This run uses the ASAP7 PDK with modified .lib files. The gates' delay, capacitance and power values were changed, so the results differ from those of the original ASAP7. The other PDK files (.lef, .gds, wire RC) are unchanged.

==> src/rtl/bandpower_frame_reader_pkg.sv <==
// Shared definitions for the bandpower frame reader.
//   PWR_W       : native bandpower sample width
//   state_e     : frame serialiser states
//   band_idx_w  : width of a band index for a given band count
//   clamp_pwr   : signed-to-unsigned clamp (negative -> 0) for widths up to 32 bits
package bandpower_frame_reader_pkg;

    localparam int unsigned PWR_W = 16;
    localparam int unsigned SEQ_W = 8;

    typedef enum logic [0:0] {StIdle, StSend} state_e;

    function automatic int unsigned band_idx_w(input int unsigned n);
        return (n > 1) ? $clog2(n) : 1;
    endfunction

    // v carries a w-bit signed value in its low bits; upper bits are ignored.
    function automatic logic [31:0] clamp_pwr(input logic [31:0] v, input int unsigned w);
        logic [31:0] mask;
        mask = (w >= 32) ? '1 : ((32'd1 << w) - 32'd1);
        return v[w-1] ? '0 : (v & mask);
    endfunction

endpackage

==> src/rtl/bandpower_capture_slot.sv <==
// Single-band capture slot: holds the newest clamped result of one bandpower channel.
//   clk, rst_n : clock, synchronous active-low reset
//   power_in   : signed band power, valid when done_in=1
//   done_in    : 1-cycle result strobe
//   take       : frame transfer is copying this slot this cycle
//   value      : stored clamped power
//   pending    : slot holds a result not yet moved into a frame
//   overrun    : a result is overwriting an unconsumed one this cycle
module bandpower_capture_slot
    import bandpower_frame_reader_pkg::*;
#(
    parameter int unsigned W = PWR_W
) (
    input  logic         clk,
    input  logic         rst_n,
    input  logic [W-1:0] power_in,
    input  logic         done_in,
    input  logic         take,
    output logic [W-1:0] value,
    output logic         pending,
    output logic         overrun
);

    logic [W-1:0] value_q, value_d;
    logic         pending_q, pending_d;

    always_comb begin
        value_d   = value_q;
        pending_d = pending_q;
        if (done_in) begin
            // A strobe on the transfer cycle stays pending for the next frame.
            value_d   = W'(clamp_pwr(32'(power_in), W));
            pending_d = 1'b1;
        end else if (take) begin
            pending_d = 1'b0;
        end
    end

    always_ff @(posedge clk) begin
        if (!rst_n) begin
            value_q   <= '0;
            pending_q <= 1'b0;
        end else begin
            value_q   <= value_d;
            pending_q <= pending_d;
        end
    end

    assign value   = value_q;
    assign pending = pending_q;
    assign overrun = done_in & pending_q & ~take;

endmodule

==> src/rtl/bandpower_frame_reader.sv <==
// Collects one result per bandpower channel into a frame and serialises it, one band per
// beat, over a valid/ready stream.
//   clk, rst_n  : clock, synchronous active-low reset
//   power_in    : NUM_BANDS signed samples, band b at [b*W +: W]
//   done_in     : per-band 1-cycle result strobes
//   m_valid/m_ready/m_data/m_band/m_last/m_seq : output stream (m_seq constant per frame)
//   pending     : capture slot occupancy
//   overrun_cnt : saturating count of cycles in which a pending capture was overwritten
module bandpower_frame_reader
    import bandpower_frame_reader_pkg::*;
#(
    parameter int unsigned NUM_BANDS = 4,
    parameter int unsigned W         = PWR_W,
    parameter int unsigned OVR_W     = 8,
    localparam int unsigned BW       = band_idx_w(NUM_BANDS)
) (
    input  logic                   clk,
    input  logic                   rst_n,
    input  logic [NUM_BANDS*W-1:0] power_in,
    input  logic [NUM_BANDS-1:0]   done_in,
    output logic                   m_valid,
    input  logic                   m_ready,
    output logic [W-1:0]           m_data,
    output logic [BW-1:0]          m_band,
    output logic                   m_last,
    output logic [SEQ_W-1:0]       m_seq,
    output logic [NUM_BANDS-1:0]   pending,
    output logic [OVR_W-1:0]       overrun_cnt
);

    state_e             state_q, state_d;
    logic [W-1:0]       cap_val [NUM_BANDS];
    logic [W-1:0]       frame_q [NUM_BANDS];
    logic [W-1:0]       frame_d [NUM_BANDS];
    logic [NUM_BANDS-1:0] ovr;
    logic               take;
    logic               m_valid_q, m_valid_d;
    logic [W-1:0]       m_data_q, m_data_d;
    logic [BW-1:0]      m_band_q, m_band_d, band_next;
    logic               m_last_q, m_last_d;
    logic [SEQ_W-1:0]   m_seq_q, m_seq_d;
    logic [OVR_W-1:0]   ovr_cnt_q, ovr_cnt_d;

    assign take = (state_q == StIdle) && (&pending);

    for (genvar g = 0; g < NUM_BANDS; g++) begin : g_slot
        bandpower_capture_slot #(
            .W (W)
        ) u_slot (
            .clk      (clk),
            .rst_n    (rst_n),
            .power_in (power_in[g*W +: W]),
            .done_in  (done_in[g]),
            .take     (take),
            .value    (cap_val[g]),
            .pending  (pending[g]),
            .overrun  (ovr[g])
        );
    end

    assign band_next = m_band_q + 1'b1;

    always_comb begin
        state_d   = state_q;
        frame_d   = frame_q;
        m_valid_d = m_valid_q;
        m_data_d  = m_data_q;
        m_band_d  = m_band_q;
        m_last_d  = m_last_q;
        m_seq_d   = m_seq_q;
        ovr_cnt_d = ovr_cnt_q;

        // Several slots overrunning in one cycle count once.
        if ((|ovr) && (ovr_cnt_q != '1)) begin
            ovr_cnt_d = ovr_cnt_q + 1'b1;
        end

        unique case (state_q)
            StIdle: begin
                if (take) begin
                    frame_d   = cap_val;
                    state_d   = StSend;
                    m_valid_d = 1'b1;
                    m_band_d  = '0;
                    m_last_d  = (NUM_BANDS == 1);
                    m_data_d  = cap_val[0];
                end
            end
            StSend: begin
                if (m_valid_q && m_ready) begin
                    if (m_last_q) begin
                        m_valid_d = 1'b0;
                        m_seq_d   = m_seq_q + 1'b1;
                        state_d   = StIdle;
                    end else begin
                        m_band_d = band_next;
                        m_last_d = (band_next == BW'(NUM_BANDS - 1));
                        m_data_d = frame_q[band_next];
                    end
                end
            end
            default: state_d = StIdle;
        endcase
    end

    always_ff @(posedge clk) begin
        if (!rst_n) begin
            state_q   <= StIdle;
            for (int i = 0; i < NUM_BANDS; i++) begin
                frame_q[i] <= '0;
            end
            m_valid_q <= 1'b0;
            m_data_q  <= '0;
            m_band_q  <= '0;
            m_last_q  <= 1'b0;
            m_seq_q   <= '0;
            ovr_cnt_q <= '0;
        end else begin
            state_q   <= state_d;
            frame_q   <= frame_d;
            m_valid_q <= m_valid_d;
            m_data_q  <= m_data_d;
            m_band_q  <= m_band_d;
            m_last_q  <= m_last_d;
            m_seq_q   <= m_seq_d;
            ovr_cnt_q <= ovr_cnt_d;
        end
    end

    assign m_valid     = m_valid_q;
    assign m_data      = m_data_q;
    assign m_band      = m_band_q;
    assign m_last      = m_last_q;
    assign m_seq       = m_seq_q;
    assign overrun_cnt = ovr_cnt_q;

endmodule

==> config.mk <==
export PLATFORM = asap7
export DESIGN_NAME = bandpower_frame_reader
export DESIGN_NICKNAME = d
export VERILOG_FILES = /design/src/rtl/bandpower_frame_reader_pkg.sv /design/src/rtl/bandpower_capture_slot.sv /design/src/rtl/bandpower_frame_reader.sv
export SDC_FILE = /design/constraint.sdc
export NUM_CORES = 1
export LEC_CHECK = 0
export ABC_CLOCK_PERIOD_IN_PS = 560
export BUFFER_PORTS_ARGS = -buffer_cell BUFx2_ASAP7_75t_R
export CELL_PAD_IN_SITES_DETAIL_PLACEMENT = 1
export CELL_PAD_IN_SITES_GLOBAL_PLACEMENT = 1
export CORE_MARGIN = 1.5
export CORE_UTILIZATION = 51
export CORNER = TC
export CTS_BUF_LIST = BUFx4_ASAP7_75t_R BUFx8_ASAP7_75t_R
export CTS_CLUSTER_SIZE = 14
export DETAILED_ROUTE_END_ITERATION = 10
export GPL_ROUTABILITY_DRIVEN = 0
export PLACE_DENSITY_LB_ADDON = 0.1
export SYNTH_ARGS = -nofsm -noshare
export SYNTH_HDL_FRONTEND = slang
export SYNTH_HIERARCHICAL = 1
export SYNTH_MINIMUM_KEEP_SIZE = 0
export SYNTH_SLANG_ARGS = --single-unit
export TC_NLDM_LIB_FILES = /design/modified/asap7sc7p5t_AO_RVT_TT_nldm_211120.lib /design/modified/asap7sc7p5t_INVBUF_RVT_TT_nldm_220122.lib /design/modified/asap7sc7p5t_OA_RVT_TT_nldm_211120.lib /design/modified/asap7sc7p5t_SIMPLE_RVT_TT_nldm_211120.lib /design/modified/asap7sc7p5t_SEQ_RVT_TT_nldm_220123.lib
==> constraint.sdc <==
# times in ps, capacitances in fF
create_clock -name clk -period 560 [get_ports clk]
set_clock_uncertainty 15 [all_clocks]
set_input_delay 28 -clock clk [delete_from_list [all_inputs] [get_ports clk]]
set_output_delay 28 -clock clk [all_outputs]
set_load 10 [all_outputs]
==> asap7_excerpts/config.mk <==
# Some lines of asap7/config.mk
# The design's config.mk overrides what is set with ?=.
export DONT_USE_CELLS          = *x1p*_ASAP7* *xp*_ASAP7*
export DONT_USE_CELLS          += SDF* ICG*
export MIN_ROUTING_LAYER       ?= M2
export MIN_CLK_ROUTING_LAYER   ?= M4
export MAX_ROUTING_LAYER       ?= M7
==> asap7_excerpts/tech.lef <==
# Some lines of asap7/lef/asap7_tech_1x_201209.lef
LAYER M1
  TYPE ROUTING ;
  DIRECTION VERTICAL ;
  PITCH 0.036 ;
  WIDTH 0.018 ;
END M1
LAYER M2
  TYPE ROUTING ;
  DIRECTION HORIZONTAL ;
  WIDTH 0.018 ;
  PITCH 0.045 0.036 ;
END M2
LAYER M3
  TYPE ROUTING ;
  DIRECTION VERTICAL ;
  PITCH 0.036 ;
  WIDTH 0.018 ;
END M3
LAYER M4
  TYPE ROUTING ;
  DIRECTION HORIZONTAL ;
  PITCH 0.048 ;
  WIDTH 0.024 ;
END M4
LAYER M5
  TYPE ROUTING ;
  DIRECTION VERTICAL ;
  PITCH 0.048 ;
  WIDTH 0.024 ;
END M5
LAYER M6
  TYPE ROUTING ;
  DIRECTION HORIZONTAL ;
  PITCH 0.064 ;
  WIDTH 0.032 ;
END M6
LAYER M7
  TYPE ROUTING ;
  DIRECTION VERTICAL ;
  PITCH 0.064 ;
  WIDTH 0.032 ;
  TYPE ROUTING ;
  DIRECTION VERTICAL ;
END M7
# Some lines of asap7/lef/asap7sc7p5t_28_R_1x_220121a.lef
SITE asap7sc7p5t
  CLASS CORE ;
  SIZE 0.054 BY 0.270 ;
END asap7sc7p5t
==> asap7_excerpts/setRC.tcl <==
# Some lines of asap7/setRC.tcl
# Resistance in kohm and capacitance in fF, per um of wire. Final timing uses extracted values instead.
set_layer_rc -layer M2 -resistance 4.62311E-02 -capacitance 1.84542E-01
set_layer_rc -layer M3 -resistance 3.63251E-02 -capacitance 1.53955E-01
set_layer_rc -layer M4 -resistance 2.03083E-02 -capacitance 1.89434E-01
set_layer_rc -layer M5 -resistance 1.93005E-02 -capacitance 1.71593E-01
set_layer_rc -layer M6 -resistance 1.18619E-02 -capacitance 1.76146E-01
set_layer_rc -layer M7 -resistance 1.25311E-02 -capacitance 1.47030E-01
set_wire_rc -signal -resistance 3.23151E-02 -capacitance 1.73323E-01
set_wire_rc -clock -resistance 5.13971E-02 -capacitance 1.44549E-01
==> asap7_excerpts/modified/cells.lib <==
/* Modified .lib (not the original ASAP7 values) */
/* Excerpt of the modified library that the flow read. Cells: for some kinds of gate, the type with
   the most instances after synthesis. Some cells of the worst setup path after layout are included.
   Delay tables are given for some arcs of that path, cut to the rows and columns near its slews and
   loads. Where several tables fit an arc's edges, the slowest sets its delay; tables that set no
   delay on this path are left out. The other tables are samples, cut to their first index points.
   Units and nominal conditions, the same in each file, are given once. Everything else is left out.
   */
/* /design/modified/asap7sc7p5t_AO_RVT_TT_nldm_211120.lib (modified) */
library (asap7sc7p5t_AO_RVT_TT_nldm_211120) {
  delay_model : table_lookup;
  capacitive_load_unit (1,ff);
  leakage_power_unit : "1pW";
  time_unit : "1ps";
  voltage_unit : "1V";
  nom_voltage : 0.7;
  lu_table_template (delay_template_7x7_x1) {
    variable_1 : input_net_transition;
    variable_2 : total_output_net_capacitance;
  }
  cell (AO21x1_ASAP7_75t_R) {
    area : 0.08748;
    pin (Y) {
      direction : output;
      function : "(A1 * A2) + (B)";
      timing () {
        related_pin : "B";
        timing_sense : positive_unate;
        timing_type : combinational;
        when : "(!A1 * A2)";
        cell_rise (delay_template_7x7_x1) {
          index_1 ("10, 20");
          index_2 ("0.72, 1.44");
          values ( \
            "15.2043, 18.2332", \
            "18.1133, 21.1514" \
          );
        }
      }
    }
    pin (A1) {
      direction : input;
      capacitance : 0.639429;
    }
    pin (A2) {
      direction : input;
      capacitance : 0.655523;
    }
    pin (B) {
      direction : input;
      capacitance : 0.656348;
    }
  }
  cell (AOI221x1_ASAP7_75t_R) {
    area : 0.20412;
    leakage_power () {
      value : 144.849;
    }
    pin (Y) {
      direction : output;
      function : "(!A1 * !B1 * !C) + (!A1 * !B2 * !C) + (!A2 * !B1 * !C) + (!A2 * !B2 * !C)";
    }
    pin (A1) {
      direction : input;
      capacitance : 1.01462;
    }
    pin (A2) {
      direction : input;
      capacitance : 0.960781;
    }
    pin (B1) {
      direction : input;
      capacitance : 1.01425;
    }
    pin (B2) {
      direction : input;
      capacitance : 0.967271;
    }
    pin (C) {
      direction : input;
      capacitance : 0.999642;
    }
  }
}
/* /design/modified/asap7sc7p5t_INVBUF_RVT_TT_nldm_220122.lib (modified) */
library (asap7sc7p5t_INVBUF_RVT_TT_nldm_211120) {
  lu_table_template (delay_template_7x7_x1) {
    variable_1 : input_net_transition;
    variable_2 : total_output_net_capacitance;
  }
  cell (BUFx2_ASAP7_75t_R) {
    area : 0.0729;
    leakage_power () {
      value : 215.553;
    }
    pin (Y) {
      direction : output;
      function : "A";
      timing () {
        related_pin : "A";
        timing_sense : positive_unate;
        timing_type : combinational;
        cell_rise (delay_template_7x7_x1) {
          index_1 ("5, 10");
          index_2 ("1.44, 2.88, 5.76");
          values ( \
            "13.0257, 15.576, 20.1715", \
            "14.393, 16.8897, 21.5695" \
          );
        }
      }
    }
    pin (A) {
      direction : input;
      capacitance : 0.78539;
    }
  }
  cell (INVx1_ASAP7_75t_R) {
    area : 0.04374;
    leakage_power () {
      value : 42.4618;
    }
    pin (Y) {
      direction : output;
      function : "!A";
    }
    pin (A) {
      direction : input;
      capacitance : 0.824504;
    }
  }
  cell (INVx3_ASAP7_75t_R) {
    area : 0.0729;
    pin (Y) {
      direction : output;
      function : "!A";
      timing () {
        related_pin : "A";
        timing_sense : negative_unate;
        timing_type : combinational;
        cell_fall (delay_template_7x7_x1) {
          index_1 ("40, 80, 160");
          index_2 ("23.04, 46.08, 92.16");
          values ( \
            "37.7125, 60.67, 106.41", \
            "50.2659, 73.53, 119.173", \
            "68.2707, 99.1558, 145.955" \
          );
        }
      }
    }
    pin (A) {
      direction : input;
      capacitance : 2.34992;
    }
  }
}
/* /design/modified/asap7sc7p5t_OA_RVT_TT_nldm_211120.lib (modified) */
library (asap7sc7p5t_OA_RVT_TT_nldm_211120) {
  lu_table_template (delay_template_7x7_x1) {
    variable_1 : input_net_transition;
    variable_2 : total_output_net_capacitance;
  }
  power_lut_template (power_template_7x7_x1) {
    variable_1 : input_transition_time;
    variable_2 : total_output_net_capacitance;
  }
  cell (OA21x2_ASAP7_75t_R) {
    area : 0.10206;
    leakage_power () {
      value : 248.951;
    }
    pin (Y) {
      direction : output;
      function : "(A1 * B) + (A2 * B)";
      timing () {
        related_pin : "A1";
        timing_sense : positive_unate;
        timing_type : combinational;
        cell_rise (delay_template_7x7_x1) {
          index_1 ("5, 10");
          index_2 ("1.44, 2.88, 5.76");
          values ( \
            "11.3588, 13.3449, 16.7919", \
            "12.1779, 14.1625, 17.6053" \
          );
        }
      }
      internal_power () {
        related_pin : "B";
        when : "(!A1 * A2)";
        rise_power (power_template_7x7_x1) {
          index_1 ("5, 10");
          index_2 ("1.44, 2.88, 5.76");
          values ( \
            "0.217973, 0.228506, 0.239193", \
            "0.213326, 0.223542, 0.234502" \
          );
        }
      }
    }
    pin (A1) {
      direction : input;
      capacitance : 0.538043;
    }
    pin (A2) {
      direction : input;
      capacitance : 0.567344;
    }
    pin (B) {
      direction : input;
      capacitance : 0.555474;
    }
  }
}
/* /design/modified/asap7sc7p5t_SIMPLE_RVT_TT_nldm_211120.lib (modified) */
library (asap7sc7p5t_SIMPLE_RVT_TT_nldm_211120) {
  lu_table_template (delay_template_7x7_x1) {
    variable_1 : input_net_transition;
    variable_2 : total_output_net_capacitance;
  }
  power_lut_template (power_template_7x7_x1) {
    variable_1 : input_transition_time;
    variable_2 : total_output_net_capacitance;
  }
  cell (AND3x1_ASAP7_75t_R) {
    area : 0.08748;
    leakage_power () {
      value : 128.973;
    }
    pin (Y) {
      direction : output;
      function : "(A * B * C)";
      internal_power () {
        related_pin : "C";
        rise_power (power_template_7x7_x1) {
          index_1 ("5, 10");
          index_2 ("0.72, 1.44, 2.88");
          values ( \
            "0.113457, 0.118406, 0.123725", \
            "0.109726, 0.114448, 0.1198" \
          );
        }
      }
    }
    pin (A) {
      direction : input;
      capacitance : 0.678218;
    }
    pin (B) {
      direction : input;
      capacitance : 0.635967;
    }
    pin (C) {
      direction : input;
      capacitance : 0.635133;
    }
  }
  cell (AND5x1_ASAP7_75t_R) {
    area : 0.11664;
    pin (Y) {
      direction : output;
      function : "(A * B * C * D * E)";
      timing () {
        related_pin : "E";
        timing_sense : positive_unate;
        timing_type : combinational;
        cell_rise (delay_template_7x7_x1) {
          index_1 ("20, 40");
          index_2 ("5.76, 11.52");
          values ( \
            "44.2459, 60.7203", \
            "46.0328, 62.5201" \
          );
        }
      }
    }
    pin (A) {
      direction : input;
      capacitance : 0.592772;
    }
    pin (B) {
      direction : input;
      capacitance : 0.537811;
    }
    pin (C) {
      direction : input;
      capacitance : 0.536744;
    }
    pin (D) {
      direction : input;
      capacitance : 0.538399;
    }
    pin (E) {
      direction : input;
      capacitance : 0.580778;
    }
  }
  cell (NAND2x1_ASAP7_75t_R) {
    area : 0.08748;
    leakage_power () {
      value : 106.746;
    }
    pin (Y) {
      direction : output;
      function : "(!A) + (!B)";
    }
    pin (A) {
      direction : input;
      capacitance : 1.0892;
    }
    pin (B) {
      direction : input;
      capacitance : 1.08936;
    }
  }
  cell (NAND2x2_ASAP7_75t_R) {
    area : 0.1458;
    pin (Y) {
      direction : output;
      function : "(!A) + (!B)";
      timing () {
        related_pin : "A";
        timing_sense : negative_unate;
        timing_type : combinational;
        cell_rise (delay_template_7x7_x1) {
          index_1 ("80, 160, 320");
          index_2 ("2.88, 5.76, 11.52");
          values ( \
            "26.3578, 33.3232, 44.3211", \
            "36.4263, 45.8995, 61.203", \
            "51.0354, 64.0818, 84.6663" \
          );
        }
      }
    }
    pin (A) {
      direction : input;
      capacitance : 2.11425;
    }
    pin (B) {
      direction : input;
      capacitance : 2.24347;
    }
  }
  cell (NOR2x1_ASAP7_75t_R) {
    area : 0.08748;
    leakage_power () {
      value : 70.574;
    }
    pin (Y) {
      direction : output;
      function : "(!A * !B)";
      timing () {
        related_pin : "B";
        timing_sense : negative_unate;
        timing_type : combinational;
        cell_rise (delay_template_7x7_x1) {
          index_1 ("40, 80");
          index_2 ("1.44, 2.88");
          values ( \
            "16.3311, 22.2885", \
            "21.0864, 29.0406" \
          );
        }
      }
    }
    pin (A) {
      direction : input;
      capacitance : 1.15156;
    }
    pin (B) {
      direction : input;
      capacitance : 1.16976;
    }
  }
  cell (OR2x2_ASAP7_75t_R) {
    area : 0.08748;
    leakage_power () {
      value : 213.264;
    }
    pin (Y) {
      direction : output;
      function : "(A) + (B)";
    }
    pin (A) {
      direction : input;
      capacitance : 0.739807;
    }
    pin (B) {
      direction : input;
      capacitance : 0.760315;
    }
  }
  cell (OR4x1_ASAP7_75t_R) {
    area : 0.10206;
    pin (Y) {
      direction : output;
      function : "(A) + (B) + (C) + (D)";
      timing () {
        related_pin : "D";
        timing_sense : positive_unate;
        timing_type : combinational;
        cell_rise (delay_template_7x7_x1) {
          index_1 ("5, 10");
          index_2 ("1.44, 2.88, 5.76");
          values ( \
            "15.6434, 20.8128, 30.8356", \
            "17.161, 22.33, 32.3713" \
          );
        }
      }
    }
    pin (A) {
      direction : input;
      capacitance : 0.870416;
    }
    pin (B) {
      direction : input;
      capacitance : 0.805708;
    }
    pin (C) {
      direction : input;
      capacitance : 0.799754;
    }
    pin (D) {
      direction : input;
      capacitance : 0.828159;
    }
  }
  cell (TIELOx1_ASAP7_75t_R) {
    area : 0.04374;
    leakage_power () {
      value : 2.30127;
    }
    pin (L) {
      direction : output;
      function : "0";
    }
  }
  cell (XNOR2x2_ASAP7_75t_R) {
    area : 0.16038;
    leakage_power () {
      value : 333.517;
    }
    pin (Y) {
      direction : output;
      function : "(A * B) + (!A * !B)";
      timing () {
        related_pin : "A";
        timing_sense : positive_unate;
        timing_type : combinational;
        when : "B";
        cell_rise (delay_template_7x7_x1) {
          index_1 ("5, 10, 20");
          index_2 ("1.44, 2.88, 5.76");
          values ( \
            "14.5237, 16.9748, 21.184", \
            "15.2894, 17.7402, 21.9503", \
            "16.7805, 19.2231, 23.4176" \
          );
        }
      }
    }
    pin (A) {
      direction : input;
      capacitance : 1.0991;
    }
    pin (B) {
      direction : input;
      capacitance : 1.06259;
    }
  }
}
/* /design/modified/asap7sc7p5t_SEQ_RVT_TT_nldm_220123.lib (modified) */
library (asap7sc7p5t_SEQ_RVT_TT_nldm_220123) {
  lu_table_template (delay_template_7x7) {
    variable_1 : input_net_transition;
    variable_2 : total_output_net_capacitance;
  }
  power_lut_template (passive_power_template_7x1) {
    variable_1 : input_transition_time;
  }
  cell (DFFHQNx1_ASAP7_75t_R) {
    area : 0.2916;
    leakage_power () {
      value : 289.469;
    }
    pin (QN) {
      direction : output;
      function : "IQN";
      timing () {
        related_pin : "CLK";
        timing_sense : non_unate;
        timing_type : rising_edge;
        cell_fall (delay_template_7x7) {
          index_1 ("5, 10, 20, 40");
          index_2 ("23.04, 46.08");
          values ( \
            "100.219, 157.877", \
            "101.568, 159.221", \
            "104.089, 161.738", \
            "108.428, 166.08" \
          );
        }
      }
    }
    pin (CLK) {
      direction : input;
      capacitance : 0.693115;
      internal_power () {
        when : "(!D * !QN)";
        fall_power (passive_power_template_7x1) {
          index_1 ("5, 10, 20");
          values ( \
            "0.476285, 0.473436, 0.46854" \
          );
        }
      }
    }
    pin (D) {
      direction : input;
      capacitance : 0.81588;
    }
    ff (IQN,IQNN) {
      clocked_on : "CLK";
      next_state : "!D";
    }
  }
}
(results with the modified .lib)
-- After elaboration in Yosys (flattened, before gate mapping)
Cells that the tools add are included.
- multipliers: 0
- add/sub/neg operators: 3
- divide/modulo/power cells: 0
- bitwise operators: 11
- reductions and logical operators: 14
- mux-type cells: 31
- magnitude comparators: 1
- equality and inequality tests: 6
- shift operators: 0
- operators by type and width (kind ; number):
    $mux 16 ; 5
    $mux 15 ; 4
    $bmux 16 s2 ; 1
    $pmux 16 s2 ; 1
    $add 8x1->8 const B ; 2
    $mux 1 ; 13
    $reduce_and 3->1 ; 3
    $and 1x1->1 ; 8
    $ne 8x8->1 const B ; 1
    $reduce_bool 2->1 ; 4
    $mux 2 ; 3
    $ne 2x1->1 const B ; 3
    $pmux 1 s2 ; 3
    $pmux 2 s2 ; 1
    $reduce_and 2->1 ; 2
    $reduce_and 4->1 ; 1
    $reduce_or 4->1 ; 1
    $ge 3x3->1 const B ; 1
    $logic_and 1x1->1 ; 3
    $not 2->3 ; 1
    $add 2x1->2 const B ; 1
    $eq 2x2->1 const B ; 1
    $ne 2x2->1 const B ; 1
    $not 1->1 ; 2
- word-level logic and storage cells: 85
- ROM bits: 0
- register bits: 169
- latch bits: 0
- memories: 0
- input bits: 71
- memory bits (writable): 0

-- Depth between registers and ports, before layout
- word-level depth: 8
- gate-level depth with buffers: 11
- mapped depth without buffers: 10

-- Hierarchy
The synthesis kept the hierarchy.
- by module, submodules not included (module ; area an instance (um2) ; cells an instance ; times used):
    bandpower_frame_reader ; 69.474 ; 530 ; 1
    bandpower_capture_slot ; 10.614 ; 88 ; 4

-- Least setup slack after synthesis
No wires, ideal clock.
- path type: reg-to-reg
- start: register g_slot[2].u_slot.pending_q
- end: register ovr_cnt_q[2], in the netlist overrun_cnt[2]
- cell stages (with the launch flop): 12
- slack: 214.8 ps
- period minus slack after synthesis: 345.2 ps
- arrival time: 319.5 ps
- data required time: 534.4 ps
- path buffers: 1
- cells stage by stage: DFFHQNx1 INVx1 AND4x2 NAND2x2 INVx3 BUFx2 NOR2x1 AND2x2 OR4x1 OA211x2 XNOR2x2 AND2x2
- cells in the longest elaborated chain, start to end: 6
- elaborated cells on any way between the ends: 10
- RTL lines (element ; RTL line ; text):
    start: declaration ; bandpower_capture_slot.sv:25 ; logic pending_q, pending_d;
    start signal: assignment ; bandpower_capture_slot.sv:45 ; pending_q <= pending_d;
    $reduce_and 4->1 ; bandpower_frame_reader.sv:44 ; assign take = (state_q == StIdle) && (&pending);
    $logic_and 1x1->1 ; bandpower_frame_reader.sv:44 ;
    via take ; bandpower_frame_reader.sv:36 ; logic take;
    $not 1->1 ; bandpower_capture_slot.sv:51 ; assign overrun = done_in & pending_q & ~take;
    $and 1x1->1 ; bandpower_capture_slot.sv:51 ;
    via ovr[1] ; bandpower_frame_reader.sv:35 ; logic [NUM_BANDS-1:0] ovr;
    $reduce_or 4->1 ; bandpower_frame_reader.sv:74 ; if ((|ovr) && (ovr_cnt_q != '1)) begin
    $logic_and 1x1->1 ; bandpower_frame_reader.sv:74 ;
    end signal: assignment ; bandpower_frame_reader.sv:126 ; ovr_cnt_q <= ovr_cnt_d;
    end: declaration ; bandpower_frame_reader.sv:42 ; logic [OVR_W-1:0] ovr_cnt_q, ovr_cnt_d;
The timed path passes the listed nets, and every way through them passes these cells.
A chain may end at the register's enable or synchronous reset.

-- Worst setup path in the final report
- start: register state_q
- end: register ovr_cnt_q[6], in the netlist overrun_cnt[6]
- cells in the longest elaborated chain, start to end: 6
- elaborated cells on any way between the ends: 9
- RTL lines (element ; RTL line ; text):
    start: declaration ; bandpower_frame_reader.sv:31 ; state_e state_q, state_d;
    start signal: assignment ; bandpower_frame_reader.sv:108 ; state_q <= StIdle;
    start signal: assignment ; bandpower_frame_reader.sv:119 ; state_q <= state_d;
    $not 1->1 (no source line) ; - ;
    $logic_and 1x1->1 ; bandpower_frame_reader.sv:44 ;
    $not 1->1 ; bandpower_capture_slot.sv:51 ;
    $and 1x1->1 ; bandpower_capture_slot.sv:51 ;
    via ovr[1] ; bandpower_frame_reader.sv:35 ;
    $reduce_or 4->1 ; bandpower_frame_reader.sv:74 ;
    $logic_and 1x1->1 ; bandpower_frame_reader.sv:74 ;
The timed path passes the listed nets, and every way through them passes these cells.

-- Cells and area after synthesis, for the excerpt's cell types
- cells by type (cell type ; number ; area of all instances (um2)):
    DFFHQNx1 ; 165 ; 48.114
    INVx1 ; 135 ; 5.905
    AND3x1 ; 99 ; 8.661
    NOR2x1 ; 84 ; 7.348
    OA21x2 ; 75 ; 7.654
    BUFx2 ; 43 ; 3.135
    NAND2x1 ; 42 ; 3.674
    OR2x2 ; 30 ; 2.624
    OR4x1 ; 18 ; 1.837
    AOI221x1 ; 9 ; 1.837
    INVx3 ; 5 ; 0.364
    AO21x1 ; 4 ; 0.350
    TIELOx1 ; 4 ; 0.175
    XNOR2x2 ; 3 ; 0.481
    NAND2x2 ; 2 ; 0.292
    AND5x1 ; 2 ; 0.233
    other types (19) ; 162 ; 19.246
    total ; 882 ; 111.931

-- Slew, load and delay along the final worst setup path
With extracted wires. A load is pins plus wire; the timer also models wire resistance, so a delay can differ from the table's value at that load.
- path type: reg-to-reg
- clock arrival at the launching flip-flop: 67.4 ps
- arc by arc (cell type ; pins ; edge in and out ; wire delay to the input (ps) ; slew at the input (ps) ; load capacitance (fF) ; arc delay (ps) ; arrival at the output (ps)):
    DFFHQNx1 ; CLK to QN ; rise to fall ; 0.0 ; 18.8 ; 23.13 ; 102.7 ; 170.1
    NAND2x2 ; A to Y ; fall to rise ; 1.6 ; 135.3 ; 4.34 ; 37.6 ; 209.2
    INVx3 ; A to Y ; rise to fall ; 0.4 ; 40.5 ; 25.78 ; 37.8 ; 247.4
    NOR2x1 ; B to Y ; fall to rise ; 4.2 ; 65.4 ; 1.68 ; 20.5 ; 272.1
    AND2x2 ; B to Y ; rise to rise ; 0.2 ; 25.6 ; 0.99 ; 17.0 ; 289.3
    OR4x1 ; D to Y ; rise to rise ; 0.1 ; 8.9 ; 4.87 ; 28.3 ; 317.7
    AND4x1 ; C to Y ; rise to rise ; 1.2 ; 42.4 ; 2.49 ; 31.3 ; 350.2
    AND5x1 ; E to Y ; rise to rise ; 0.3 ; 21.5 ; 0.81 ; 30.2 ; 380.7
    AO21x1 ; B to Y ; rise to rise ; 0.1 ; 13.6 ; 0.86 ; 16.8 ; 397.6
- arrival time: 397.7 ps
- data required time: 601.1 ps
- slack: 203.4 ps

(results with the modified .lib)
==> flow_metrics.tcl <==
set metrics [dict create \
    start_util_pct 51.9 \
    fillCellCount 1739 \
    stdcell_count 1311 \
    synthArstFlopShare_pct 0 \
    vias 8860 \
    wire_per_inst_um 2.24 \
    clkSinkCount 165 \
    r2r-end "overrun_cnt[6]" \
    grt_setup_unrepaired "no" \
    worst-endpoint-arrival_ps 398 \
    seq_area_frac_synth_pct 43.0 \
    synth_area_leaders "DFFHQNx1 (43%), AND3x1 (7.7%), OA211x2 (7.7%), OA21x2 (6.8%), NOR2x1 (6.6%)" \
    synth.top_cell.area_share_pct 43.0 \
    r2r_cells 8 \
    intPower_uw 444 \
    cts_inserted_buffers 17 \
    worstPathMaxFanout 29 \
    cp.required_ps 601 \
    ys_types 35 \
    r2r_setup_slack_ps 203 \
    setup_tns_ps 0 \
    hold_viol_final 0 \
    cap_viol_max_count 0 \
    grt.total_usage_pct 10.9 \
    die_h_um 17.8 \
    path_buf_inv 1 \
    die_x_um 17.8 \
    yosysWarnings 36 \
    drt_iter0_drc 251 \
    combinationalPowerShare_pct 12.8 \
    cts_tree "built" \
    drc 0 \
    seq_power_share_pct 45.8 \
    yosys-top-cells-count "DFFHQNx1 (165), INVx1 (135), AND3x1 (99), NOR2x1 (84), OA21x2 (75)" \
    grt_pass1_vias 8677 \
    critPathCaptureType "register" \
    r2r-start "state_q" \
    fin_nets 1264 \
    ys_seq_elements 165 \
    clockRootBuffer "BUFx4" \
    fin_crit_ps 357 \
    ioPinCount 111 \
    cp_slowest_stage_delay_ps 103 \
    cts_setup_buffers 0 \
    hpwlAfterDp_um 1760 \
    htreeDepth 4 \
    p_clk_share_pct 41.3 \
    startpoint_type "register" \
    rows 54 \
    cts_buffer_depth 2 \
    gr-total-overflow 0 \
    port-buffer-count 110 \
    relSlewSlack_pct 21.8 \
    dieArea_um2 317 \
    drt_first_pass_iters 6 \
    drive_gt1_share_pct 49.5 \
    ir_drop_v 0.00215 \
    fmax_mhz 2800 \
    drt_wl_total_um 2930 \
    finalCritPeriodShare_pct 63.7 \
    clk_latency_ps 69 \
    synthFlopType "DFFHQNx1" \
    postSynthAreaPerCell_um2 0.127 \
    core_um2 216 \
    viasPerCell 6.76 \
    cts.clk_slew.worst_paths_ps 19 \
    setup_violations 0 \
    swShare_pct 33.7 \
    dp_cells 1038 \
    slew_violations 0 \
    pwr_density_cell_mw_per_mm2 4800 \
    syn2layout_area_growth_pct 24.7 \
    whs_endpoint "g_slot[1].u_slot/pending" \
    critical_path_class "reg2reg" \
    syn-num-nets 953 \
    worst_pin_slew_ps 250 \
    postSynthCellCount 882 \
    p_leak_nw 182 \
    hp-start "done_in[1]" \
    power_switching_uw 226 \
    grt_max_degree 107 \
    synth.most_common_cell "DFFHQNx1" \
    synth_area_leader_cell "DFFHQNx1" \
    syn_area_um2 112 \
    holdPathStages 2 \
    ant_nets 0 \
    path_delay_family "simple AND/OR/NAND/NOR gates" \
    antenna_cells 0 \
    run_status "finished clean" \
    hold_path_class "in2reg" \
    crit_chain "NAND2x2, INVx3, NOR2x1, AND2x2, OR4x1, AND4x1, AND5x1, AO21x1" \
    grt_pass1_wl_um 4470 \
    slowest_stage "DFFHQNx1" \
]
[sequential cells by signal, summed over array words and instances, names as in the netlist]
signal / flops
frame_q: 64
g_slot.u_slot/value: 60
m_data: 16
m_seq: 8
overrun_cnt: 8
g_slot.u_slot/pending: 4
m_band: 2
m_last: 1
m_valid: 1
state_q: 1
[power by group through the flow]
| stage | sequential, mW | clock, mW | combinational (mW) |
|---|---|---|---|
| 2_1_floorplan | 0.315 | 0 | 0.0509 |
| 3_3_place_gp | 0.317 | 0 | 0.0590 |
| 3_5_place_dp | 0.317 | 0 | 0.0599 |
| 4_1_cts | 0.307 | 0.278 | 0.0807 |
| 5_1_grt | 0.307 | 0.289 | 0.0895 |
| 6_report | 0.307 | 0.277 | 0.0859 |
[what timing repair did]
action,4_1_cts,5_1_grt
hold buffers,216,28
endpoints found under the hold margin,66,10
gates resized for setup,0,0
[cells by family after synthesis]
logic type	after synthesis	share of synthesized area, %
xor+xnor	4	0.573
other cells	4	0.156
compound gates	192	20.2
buf+inv	207	11.0
simple gates	310	25.1
flops	165	43.0
[cell type report]
| type | instances | area [um2] | share of cell area, % |
|---|---|---|---|
| Clock inverter | 8 | 0.919 | 0.658 |
| Tie cell | 4 | 0.175 | 0.125 |
| Tap cell | 108 | 3.15 | 2.26 |
| Clock buffer | 21 | 3.46 | 2.47 |
| Inverter | 142 | 6.39 | 4.57 |
| Timing Repair Buffer | 357 | 26.1 | 18.7 |
| Multi-Input combinational cell | 506 | 51.3 | 36.7 |
| Sequential cell | 165 | 48.1 | 34.5 |
[metrics by stage]
step	hold slack (ps)	setup slack, ps	power (mW)	instance area [um2]	utilization [%]
after floorplan	12.4	215	0.366	112	-
after global placement	33.5	221	0.376	117	54.4
after detailed placement	35.4	209	0.377	117	54.4
after CTS	-33.4	210	0.666	138	63.8
after global routing	0.585	198	0.685	140	64.7
final	3.61	203	0.670	140	64.7
[cell usage in the layout (no fill, tap or decap), drive strengths merged, types with 5 or more instances in the layout]
cell | Yosys | layout
NOR2 | 85 | 85
AO32 | 8 | 8
OR5 | 5 | 5
NAND2 | 44 | 44
OA21 | 75 | 75
INV | 142 | 149
OR4 | 18 | 18
OA211 | 74 | 74
AND2 | 14 | 14
AOI221 | 9 | 9
OR3 | 6 | 6
AOI211 | 9 | 9
AND3 | 99 | 99
DFFHQN | 165 | 165
BUF | 65 | 378
OR2 | 30 | 30
OAI21 | 8 | 8
[layer usage]
layer	up-vias	wire, um	global-route usage [%]
M3	404	1530	23.3
M2	4822	1060	22.5
M7	-	0	0
M4	88	241	4.01
M5	0	97	2.89
M1	3546	-	-
M6	0	0	0
[worst max-delay path by stage]
| stage | cells after the start | endpoint | startpoint |
|---|---|---|---|
| after floorplan | 11 | overrun_cnt[2] | g_slot[2].u_slot/pending |
| after global placement | 8 | overrun_cnt[6] | state_q |
| after detailed placement | 8 | overrun_cnt[6] | state_q |
| after CTS | 8 | overrun_cnt[6] | state_q |
| after global routing | 8 | overrun_cnt[6] | state_q |
| final | 8 | overrun_cnt[6] | state_q |
No activity file was read; power rests on OpenSTA's default activity.
